**src/rtl/demux_pkg.sv**
```systemverilog
// Shared constants for the registered 1-to-4 demultiplexer.
// Select encoding and port count are shared by the decoder and the top level.
package demux_pkg;

  localparam int DEMUX_WIDTH_DEFAULT = 3;
  localparam int N_PORTS             = 4;

  localparam logic [1:0] SEL_A = 2'b00;
  localparam logic [1:0] SEL_B = 2'b01;
  localparam logic [1:0] SEL_C = 2'b10;
  localparam logic [1:0] SEL_D = 2'b11;

endpackage

```
**src/rtl/demux_1to4_dec.sv**
```systemverilog
// Combinational 2-to-4 one-hot decoder with enable.
// The output is all-zero whenever en is low.
module demux_1to4_dec
  import demux_pkg::*;
(
  input  logic [1:0]         sel,
  input  logic               en,
  output logic [N_PORTS-1:0] onehot
);

  always_comb begin
    onehot = '0;
    if (en) begin
      case (sel)
        SEL_A:   onehot = 4'b0001;
        SEL_B:   onehot = 4'b0010;
        SEL_C:   onehot = 4'b0100;
        SEL_D:   onehot = 4'b1000;
        default: onehot = '0;
      endcase
    end
  end

endmodule

```
**src/rtl/demux_1to4.sv**
```systemverilog
// Registered 1-to-4 demultiplexer: steers one word to port A/B/C/D by sel.
// Unselected ports are zeroed every cycle; out_vld is the registered one-hot select.
module demux_1to4
  import demux_pkg::*;
#(
  parameter int WIDTH = DEMUX_WIDTH_DEFAULT
) (
  input  logic               clk,
  input  logic               rst_n,
  input  logic [1:0]         sel,
  input  logic [WIDTH-1:0]   in,
  input  logic               in_vld,
  output logic [WIDTH-1:0]   A,
  output logic [WIDTH-1:0]   B,
  output logic [WIDTH-1:0]   C,
  output logic [WIDTH-1:0]   D,
  output logic [N_PORTS-1:0] out_vld
);

  logic [N_PORTS-1:0] hot;
  logic [WIDTH-1:0]   a_nxt;
  logic [WIDTH-1:0]   b_nxt;
  logic [WIDTH-1:0]   c_nxt;
  logic [WIDTH-1:0]   d_nxt;

  demux_1to4_dec u_dec (
    .sel    (sel),
    .en     (in_vld),
    .onehot (hot)
  );

  // Masking with the decoder bits zeroes every unselected port, so no data is held.
  always_comb begin
    a_nxt = in & {WIDTH{hot[0]}};
    b_nxt = in & {WIDTH{hot[1]}};
    c_nxt = in & {WIDTH{hot[2]}};
    d_nxt = in & {WIDTH{hot[3]}};
  end

  always_ff @(posedge clk or negedge rst_n) begin
    if (!rst_n) begin
      A       <= '0;
      B       <= '0;
      C       <= '0;
      D       <= '0;
      out_vld <= '0;
    end else begin
      A       <= a_nxt;
      B       <= b_nxt;
      C       <= c_nxt;
      D       <= d_nxt;
      out_vld <= hot;
    end
  end

endmodule

```
**config.mk**
```make
export PLATFORM = asap7
export DESIGN_NAME = demux_1to4
export DESIGN_NICKNAME = d
export VERILOG_FILES = /design/src/rtl/demux_pkg.sv /design/src/rtl/demux_1to4_dec.sv /design/src/rtl/demux_1to4.sv
export SDC_FILE = /design/constraint.sdc
export NUM_CORES = 1
export LEC_CHECK = 0
export ABC_AREA = 1
export BUFFER_PORTS_ARGS = -buffer_cell BUFx3_ASAP7_75t_R
export CORE_MARGIN = 1
export CORE_UTILIZATION = 51
export CORNER = WC
export CTS_BUF_LIST = BUFx2_ASAP7_75t_R
export DETAILED_ROUTE_END_ITERATION = 10
export GPL_TIMING_DRIVEN = 0
export PLACE_DENSITY_LB_ADDON = 0.1
export RECOVER_POWER = 50
export SLEW_MARGIN = 25
export SYNTH_ARGS = -nofsm -noshare
export SYNTH_HDL_FRONTEND = slang
export SYNTH_HIERARCHICAL = 1
export SYNTH_MINIMUM_KEEP_SIZE = 0
export SYNTH_SLANG_ARGS = --single-unit
```
**constraint.sdc**
```tcl
# times in ps, capacitances in fF
create_clock -name clk -period 155 [get_ports clk]
set_clock_uncertainty 10 [all_clocks]
set_input_delay 23.25 -clock clk [delete_from_list [all_inputs] [get_ports clk]]
set_output_delay 23.25 -clock clk [all_outputs]
set_load 1 [all_outputs]
```
After elaboration in Yosys (flattened, before gate mapping). Index checks and enable logic that the tools add are counted.

Flip-flop bits (word level): 16. Input bits: 8. Output and inout bits: 16. Logic and storage cells: 15.

Eq/ne operators: 3. Mux-type cells: 2. Bitwise gates (word level): 4. Reductions and logical operators: 1.

Operators by type and width (number): 4-bit one-hot mux with 4 select lines (1); 3-bit AND (4); 2-bit equality test, second input constant (2); 4-bit 2-to-1 mux (1); 2-bit by 1-bit equality test with 1-bit output, second input constant (1); 2-bit logical NOT (1).

Depth between registers and ports, before layout. Gate-level depths: netlist (run 1).

Depth in word-level cells: 4. Depth in mapped cells: 3.

Hierarchy. The synthesis (run 1) kept the hierarchy.

Modules (own cells, without submodules): demux_1to4 (instances 1, cells an instance 45, area an instance 7.859 um^2); demux_1to4_dec (instances 1, cells an instance 7, area an instance 0.758 um^2).

Least setup slack after synthesis (run 1). No wires, ideal clock.

Path kind: input-to-reg. Start: input sel[0]. End: register B[0]. Arrival time: 92.9 ps. Data required time: 111.1 ps. Slack: 18.2 ps. Cell stages on the path: 3. Buffers on the path: 0. Path through: INVx2 NOR3x1 AND2x2.

Word-level cells in the longest chain between the ends: 4.

RTL lines: start: declaration (line demux_1to4.sv:10) `input logic [1:0] sel,`; 2-bit equality test, or another cell as far along (line demux_1to4_dec.sv:14) `case (sel)`; 4-bit one-hot mux with 4 select lines (*) (line demux_1to4_dec.sv:14); 4-bit 2-to-1 mux (*) (line demux_1to4_dec.sv:13) `if (en) begin`; named net hot[1] (line demux_1to4.sv:20) `logic [N_PORTS-1:0] hot;`; 3-bit AND (*) (line demux_1to4.sv:35) `b_nxt = in & {WIDTH{hot[1]}};`; named net b_nxt[0] (line demux_1to4.sv:22) `logic [WIDTH-1:0] b_nxt;`; end signal: assignment (line demux_1to4.sv:49) `B <= b_nxt;`; end: declaration (line demux_1to4.sv:14) `output logic [WIDTH-1:0] B,`.

The timed path passes the listed nets; every way through them passes the cells marked *.

Worst setup path in the final report (run 1).
Start: register B[2]. End: output B[2].

No word-level cell between the ends.

==> results of run 1 <==
==> cells in the final DEF (no fill, tap or decap), drive strengths merged <==
cell type	count
TIEHI	16
DFFASRHQN	16
NAND2	1
NOR2	2
BUF	41
NOR3	2
AND2	12
INV	19
==> power groups by stage <==
| stage | clock [uW] | sequential, uW | combinational [uW] |
|---|---|---|---|
| 4_1_cts | 46.3 | 60.9 | 24.3 |
| 3_5_place_dp | 0 | 62.7 | 19.7 |
| 2_1_floorplan | 0 | 62.6 | 8.18 |
| 3_3_place_gp | 0 | 62.7 | 19.3 |
| 5_1_grt | 49.2 | 61.0 | 25.9 |
| 6_report | 46.5 | 60.9 | 24.4 |
==> state kept, by name, indices dropped and copies added, names as in the netlist <==
signal and flops:
D 3, A 3, B 3, C 3
out_vld 4
==> worst max-delay path, delay by kind of cell (launching register included) <==
family | cells | cell delay [ps]
buffers and inverters | 2 | 48
DFF | 1 | 94
==> through the flow <==
step | std cells | setup WS (ps) | total power (uW)
after detailed placement | 118 | -26.6 | 82.5
after global routing | 137 | -93.6 | 136
after floorplan | 67 | 18.2 | 70.8
after global placement | 118 | -23.1 | 82.0
final | 137 | -83.3 | 132
after CTS | 137 | -82.5 | 131
==> cells in the mapped netlist (all sizes together) <==
cell,count,area [sq um]
AND2,12,1.05
NAND2,1,0.146
NOR3,2,0.321
NOR2,2,0.175
DFFASRHQN,16,6.07
TIEHI,1,0.0437
INV,18,0.816
==> repair_timing <==
action / CTS / global route
pin swaps: 0 / 0
hold buffers: 15 / 0
gates resized for setup: 0 / 0
hold endpoints to repair: 32 / 0
endpoints found under the setup margin: 16 / 16
==> metal layers <==
| metal | wire, um | vias to the layer above | track usage, % |
|---|---|---|---|
| M1 | - | 236 | - |
| M2 | 38 | 299 | 9.07 |
| M3 | 88 | 36 | 14.4 |
| M4 | 16 | 14 | 2.36 |
| M5 | 8 | 0 | 3.76 |
| M6 | 0 | 0 | 0 |
| M7 | 0 | - | 0 |
==> kinds of logic after synthesis <==
logic type             share of synthesized area, %
flip-flops                                     70.4
other                                         0.508
AND/OR/NAND/NOR                                19.6
buffers and inverters                          9.48
==> final cells by class <==
type	instances	area, sq um
Sequential cell	16	6.07
Inverter	18	0.816
Tap cell	28	0.816
Fill cell	62	1.85
Clock inverter	1	0.0583
Clock buffer	3	0.219
Tie cell	16	0.700
Timing Repair Buffer	38	3.09
Multi-Input combinational cell	17	1.69
==> how the worst max path moves through the flow <==
stage,slack (ps),end
floorplan,18,B[0]
detailed placement,-27,B[0]
global route,-94,B[2]
finish,-83,B[2]
CTS,-83,B[2]
global placement,-23,B[0]
==> impl_metrics.csv, run 1 <==
group,metric,value,unit
clocking,cts_sinks,16,
outcome,status,"complete, but fails checks",
floorplan,fp.dieArea,37.3,sq um
placed_design,placed_cell_area,12.1,sq um
min_path,hold_class,"input pin to flip-flop",
layout,fin_nets,118,
power_and_ir_drop,peakVddDrop,3.51,mV
setup_path,required,122,ps
synthesis,avgSynthCellArea,0.166,sq um
setup_path,cp-startpoint,"B[2]",
layout,drive_gt1_share,52.3,%
detailed_routing,finalWirelength,151,um
power_and_ir_drop,p_per_area,9790,nW/um^2
detailed_routing,drt_iter0_drc,8,
power_and_ir_drop,leakage,0.150,uW
global_route,grt_max_degree,17,
layout,final_util,87.9,%
timing,slew_viol_final,0,
synthesis,yosys_warnings,33,
power_and_ir_drop,swShare,32.3,%
timing,whs,1.44,ps
clocking,root_buffer,"BUFx2",
layout,antenna_cells,0,
setup_path,crit_chain,"INVx1 > BUFx3",
synthesis,synth_seq_area_share,70.4,%
timing,hold_viol,0,
min_path,min-delay-start,"in[1]",
layout,syn2layout_area_growth,56.2,%
global_route,grt_pass1_vias,656,
timing,max_slew_margin,68.6,%
floorplan,fp.dieH,6.11,um
synthesis,ys_ff_latch,16,
clocking,clk_pin_slew,45,ps
clocking,h-tree-depth,1,
detailed_routing,drtPass1Iterations,2,
min_path,hold_path_end,"C[1]",
timing,setup_ws,-83.3,ps
setup_path,critPathSlowestCell,"DFFASRHQNx1",
detailed_routing,drc,0,
placed_design,port_buffers,23,
setup_path,worst_setup_path_end_kind,"output pin",
job,drv_cap,0,
timing,finalSetupViolCount,16,
floorplan,num_rows,14,
clocking,clockBufferDepth,2,
floorplan,core,15.3,sq um
timing,fin_crit,238,ps
clocking,cts_tree,"built",
timing,rsz0062_at_grt,"yes",
power_and_ir_drop,combPwrFrac,18.5,%
clocking,cts_setup_buffers,0,
setup_path,path_max_fanout,1,
detailed_routing,viasPerCell,4.27,
global_route,grt.overflow.total,0,
floorplan,die_width,6.11,um
setup_path,start_kind,"flip-flop",
synthesis,syn_area,8.62,sq um
placed_design,place_hpwl,111,um
global_route,track_usage,6.09,%
layout,final_area,13.5,sq um
setup_path,max_stage_delay,94,ps
power_and_ir_drop,seq_power_share,46.2,%
outcome,violations,"setup timing",
global_route,grt_pass1_wl,271,um
synthesis,synthCells,52,
detailed_routing,antenna_left,0,
floorplan,start_util,56.3,%
min_path,holdPathStages,3,
power_and_ir_drop,switchingPower,42.5,uW
detailed_routing,wl_per_cell,1.10,um
power_and_ir_drop,p_int,89.1,uW
clocking,numCtsBuffers,3,
detailed_routing,num_vias,585,
floorplan,pin_count,24,
timing,fmax,4.20,GHz
timing,tightest_slew,100,ps
synthesis,synthDistinctLibCells,8,
power_and_ir_drop,clockPowerShare,35.3,%
timing,period_share,154,%
placed_design,routabilityCongestion,0.484,
setup_path,crit_arrival,205,ps
setup_path,crit_type,"flip-flop to output pin",
timing,setup-tns-final,-1262,ps
Power figures use the tool's default switching activity.
==> run 2, diff against run 1 <==
RECOVER_POWER = unset   (was 50)
==> run 2 against run 1 <==
Against the previous run: the flow still finishes with violations (setup timing); wire length rose by 2.0%; die area did not move; hold slack got worse by 0.10 ps; clock power barely moved; largest cell class unchanged; sequential power barely moved; combinational power barely moved; maximum frequency barely moved; via count rose by 1.9%; worst setup slack got worse by 0.15 ps; critical path depth did not move; critical path type unchanged; non-clock buffer count did not move.
==> impl_metrics.csv, run 2 (synthesis gave the netlist of run 1 again) <==
group,metric,value,unit
layout,syn2layout_area_growth,56.3,%
placed_design,routabilityCongestion,0.484,
min_path,hold_path_end,"C[1]",
timing,rsz0062_at_grt,"yes",
layout,drive_gt1_share,52.3,%
clocking,cts_resized,0,
min_path,hold_class,"input pin to flip-flop",
detailed_routing,dr_wl_m3,91,um
clocking,clk_pin_slew,45,ps
setup_path,crit_type,"flip-flop to output pin",
setup_path,crit_arrival,205,ps
floorplan,fp.dieH,6.11,um
placed_design,port_buffers,23,
clocking,numCtsBuffers,3,
global_route,grt_pass1_wl,271,um
layout,largest_reg_flops,4,
global_route,grt.overflow.total,0,
detailed_routing,antenna_left,0,
detailed_routing,drtPass1Iterations,2,
floorplan,start_util,56.3,%
detailed_routing,viasPerCell,4.35,
timing,setup_ws,-83.4,ps
setup_path,required,122,ps
timing,max_slew_margin,68.2,%
clocking,cts_tree,"built",
layout,layout_commonest_cell,"BUFx3",
layout,antenna_cells,0,
setup_path,worst_setup_path_end_kind,"output pin",
min_path,min-delay-start,"in[1]",
detailed_routing,wl_m4,17,um
timing,setup-tns-final,-1265,ps
setup_path,path_max_fanout,1,
detailed_routing,routedLengthm2,37,um
layout,multi_input_area,1.69,sq um
detailed_routing,drt_iter0_drc,10,
setup_path,start_kind,"flip-flop",
global_route,track_usage,6.09,%
timing,tightest_slew,102,ps
power_and_ir_drop,p_per_area,9800,nW/um^2
detailed_routing,num_vias,596,
detailed_routing,wl_per_cell,1.12,um
layout,regMostFlops,"out_vld",
setup_path,cp-startpoint,"B[2]",
detailed_routing,finalWirelength,154,um
timing,fin_crit,238,ps
power_and_ir_drop,leakage,0.150,uW
timing,slew_viol_final,0,
power_and_ir_drop,peakVddDrop,3.52,mV
layout,final_cell_mix,"BUFx3, BUFx2, DFFASRHQNx1, TIEHIx1, INVx1",
outcome,violations,"setup timing",
layout,final_util,88.0,%
timing,finalSetupViolCount,16,
placed_design,place_hpwl,111,um
job,drv_cap,0,
placed_design,place_inst,118,
timing,hold_viol,0,
clocking,cts_sinks,16,
clocking,h-tree-depth,1,
floorplan,die_width,6.11,um
floorplan,pin_count,24,
layout,fillers,61,
timing,period_share,154,%
layout,final_cells,137,
floorplan,fp.dieArea,37.3,sq um
layout,fin_nets,118,
timing,fmax,4.19,GHz
layout,seqCellArea,6.07,sq um
clocking,root_buffer,"BUFx2",
min_path,holdPathStages,3,
global_route,grt_pass1_vias,656,
floorplan,core,15.3,sq um
global_route,grt_max_degree,17,
detailed_routing,drc,0,
outcome,status,"complete, but fails checks",
floorplan,num_rows,14,
clocking,clockBufferDepth,2,
==> run 2: final cells by class <==
class | count | share of cell area, %
multi-input combinational | 17 | 12.6
inverter | 18 | 6.06
sequential | 16 | 45.0
timing repair buffer | 38 | 23.1
clock inverter | 1 | 0.433
tie | 16 | 5.19
tap | 28 | 6.06
clock buffer | 3 | 1.62
==> run 2: where the power goes <==
part           total, uW  leakage (uW)  switching (uW)  internal (uW)
clock               46.6       0.00354            29.7           16.9
sequential          60.9        0.0305           0.753           60.1
combinational       24.6         0.116            12.2           12.2
total                132         0.150            42.7           89.2
==> run 2: worst max-delay path by stage <==
stage | end | slack, ps
global route | B[2] | -94
floorplan | B[0] | 18
global placement | B[0] | -23
CTS | B[2] | -83
detailed placement | B[0] | -27
finish | B[2] | -83
==> run 2: layer usage <==
layer | vias up | share of wire [%] | track usage [%]
M1 | 236 | - | -
M2 | 311 | 24 | 9.07
M3 | 35 | 59 | 14.4
M4 | 14 | 11 | 2.36
M5 | 0 | 5.2 | 3.76
M6 | 0 | 0 | 0
M7 | - | 0 | 0
==> run 2: worst max-delay path, stage by stage, from the launching register on <==
cell and delay [ps]:
DFFASRHQNx1 94, INVx1 20, BUFx3 28
==> run 2: timing repair <==
item | 4_1_cts | 5_1_grt
hold buffers | 15 | 0
endpoints found under the hold margin | 32 | 0
setup endpoints to repair | 16 | 16
setup buffers | 0 | 0
==> run 2: through the flow <==
| step | hold WS, ps | power (uW) | instance area [sq um] | setup slack (ps) |
|---|---|---|---|---|
| floorplan | -15.0 | 70.8 | 9.27 | 18.2 |
| global placement | 19.7 | 82.0 | 12.1 | -23.1 |
| detailed placement | 20.4 | 82.5 | 12.1 | -26.6 |
| CTS | 0.200 | 131 | 13.5 | -82.5 |
| global route | 0.368 | 136 | 13.5 | -93.6 |
| finish | 1.34 | 132 | 13.5 | -83.4 |
==> run 3, diff against run 2 <==
PLACE_DENSITY = 0.84   (was unset)
PLACE_DENSITY_LB_ADDON = unset   (was 0.1)
TNS_END_PERCENT = 30   (was unset)
==> run 3 against run 2 <==
Against the previous run: the flow still finishes with violations (setup timing); via count shrank 8.1%; critical path type unchanged; critical endpoint is now D[2]; non-clock buffer count shrank 4; hold slack gained 2.4 ps; utilization shrank 2.3 points; global-route usage shrank 0.83 points; worst setup slack gained 1.2 ps.
==> impl_metrics.csv, run 3 (synthesis gave the netlist of run 1 again) <==
group,metric,value,unit
setup_path,max_stage_delay,95,ps
layout,drive_gt1_share,50.0,%
global_route,grt_pass1_wl,240,um
min_path,min-delay-start,"in[2]",
outcome,status,"complete, but fails checks",
setup_path,path_buf_inv,2,
floorplan,fp.dieH,6.11,um
layout,final_cell_mix,"BUFx3, DFFASRHQNx1, TIEHIx1, INVx1, BUFx2",
timing,rsz0062_at_grt,"yes",
timing,max_slew_margin,69.3,%
timing,fin_crit,237,ps
outcome,violations,"setup timing",
detailed_routing,wl_per_cell,1.05,um
timing,period_share,153,%
layout,largest_reg_flops,4,
job,drv_cap,0,
setup_path,crit_chain,"INVx1 > BUFx3",
detailed_routing,drtPass1Iterations,3,
layout,layout_commonest_cell,"BUFx3",
global_route,grt.overflow.total,0,
clocking,numCtsBuffers,3,
clocking,clockBufferDepth,2,
floorplan,pin_count,24,
power_and_ir_drop,power,125,uW
global_route,grt_max_degree,17,
setup_path,path_max_fanout,1,
power_and_ir_drop,p_per_area,9560,nW/um^2
clocking,cts_sinks,16,
placed_design,routabilityCongestion,0.482,
timing,setup-tns-final,-1198,ps
detailed_routing,finalWirelength,139,um
placed_design,place_hpwl,103,um
clocking,clk_pin_slew,39,ps
setup_path,crit_type,"flip-flop to output pin",
power_and_ir_drop,leakage,0.145,uW
clocking,cts_setup_buffers,0,
clocking,root_buffer,"BUFx2",
clocking,cts_tree,"built",
setup_path,crit_arrival,204,ps
layout,final_cells,132,
timing,hold_viol,0,
floorplan,fp.dieArea,37.3,sq um
placed_design,dp_slack,-24.7,ps
layout,antenna_cells,0,
clocking,cts_resized,0,
setup_path,worst_setup_path_end_kind,"output pin",
min_path,hold_path_end,"A[2]",
setup_path,cpLargestDelayFamily,"flip-flops",
setup_path,required,122,ps
layout,fin_nets,114,
detailed_routing,viasPerCell,4.15,
timing,setup_ws,-82.3,ps
layout,regMostFlops,"out_vld",
layout,fillers,75,
floorplan,start_util,56.3,%
detailed_routing,antenna_left,0,
timing,slew_viol_final,0,
floorplan,die_width,6.11,um
layout,syn2layout_area_growth,52.3,%
timing,finalSetupViolCount,16,
detailed_routing,drt_iter0_drc,2,
global_route,grt_pass1_vias,580,
timing,fmax,4.21,GHz
global_route,track_usage,5.26,%
placed_design,place_inst,118,
setup_path,start_kind,"flip-flop",
detailed_routing,drc,0,
floorplan,core,15.3,sq um
placed_design,port_buffers,23,
timing,tightest_slew,98.4,ps
floorplan,num_rows,14,
min_path,holdPathStages,3,
clocking,h-tree-depth,1,
detailed_routing,num_vias,548,
power_and_ir_drop,peakVddDrop,3.90,mV
setup_path,critPathSlowestCell,"DFFASRHQNx1",
min_path,hold_class,"input pin to flip-flop",
timing,whs,3.75,ps
==> run 3: cell types whose count changed in the layout (fill, tap and decap cells not counted) <==
cell,change
INVx2,-1
BUFx2,-4
==> run 3: layer usage <==
metal  share of wire [%]  vias to the layer above  wire (um)  GRT usage (%)
M1                     -                      227          -              -
M2                    22                      276         30           7.42
M3                    58                       33         80           12.9
M4                    12                       12         17           1.89
M5                   7.9                        0         11           3.28
M6                     0                        0          0              0
M7                     0                        -          0              0
==> run 3: worst max path at each step <==
stage | slack (ps) | startpoint | endpoint | cells past startpoint
2_1_floorplan | 18 | sel[0] | B[0] | 3
3_3_place_gp | -22 | sel[0] | B[0] | 4
3_5_place_dp | -25 | sel[1] | D[1] | 4
4_1_cts | -80 | A[1] | A[1] | 2
5_1_grt | -87 | D[2] | D[2] | 2
6_report | -82 | D[2] | D[2] | 2
==> run 3: through the flow <==
stage,util [%],cell area [sq um]
6_report,85.7,13.1
5_1_grt,85.7,13.1
4_1_cts,85.7,13.1
3_5_place_dp,79.0,12.1
3_3_place_gp,79.0,12.1
2_1_floorplan,-,9.27
==> run 3: final cells by class <==
class                      count  area, sq um  share of cell area [%]
clock buffer                   3        0.219                    1.67
tie                           16        0.700                    5.33
sequential                    16         6.07                    46.2
multi-input combinational     17         1.69                    12.9
timing repair buffer          34         2.81                    21.4
tap                           28        0.816                    6.22
inverter                      18        0.816                    6.22
==> run 3: report_power, final <==
| part | leakage, uW | internal (uW) | switching [uW] |
|---|---|---|---|
| registers | 0.0305 | 60.2 | 0.772 |
| clock network | 0.00283 | 15.6 | 25.7 |
| logic | 0.112 | 11.3 | 11.7 |
| total | 0.145 | 87.1 | 38.2 |
==> run 3: repair_timing <==
item | 4_1_cts | 5_1_grt
setup endpoints to repair | 16 | 16
endpoints found under the hold margin | 32 | 0
hold buffers | 11 | 0
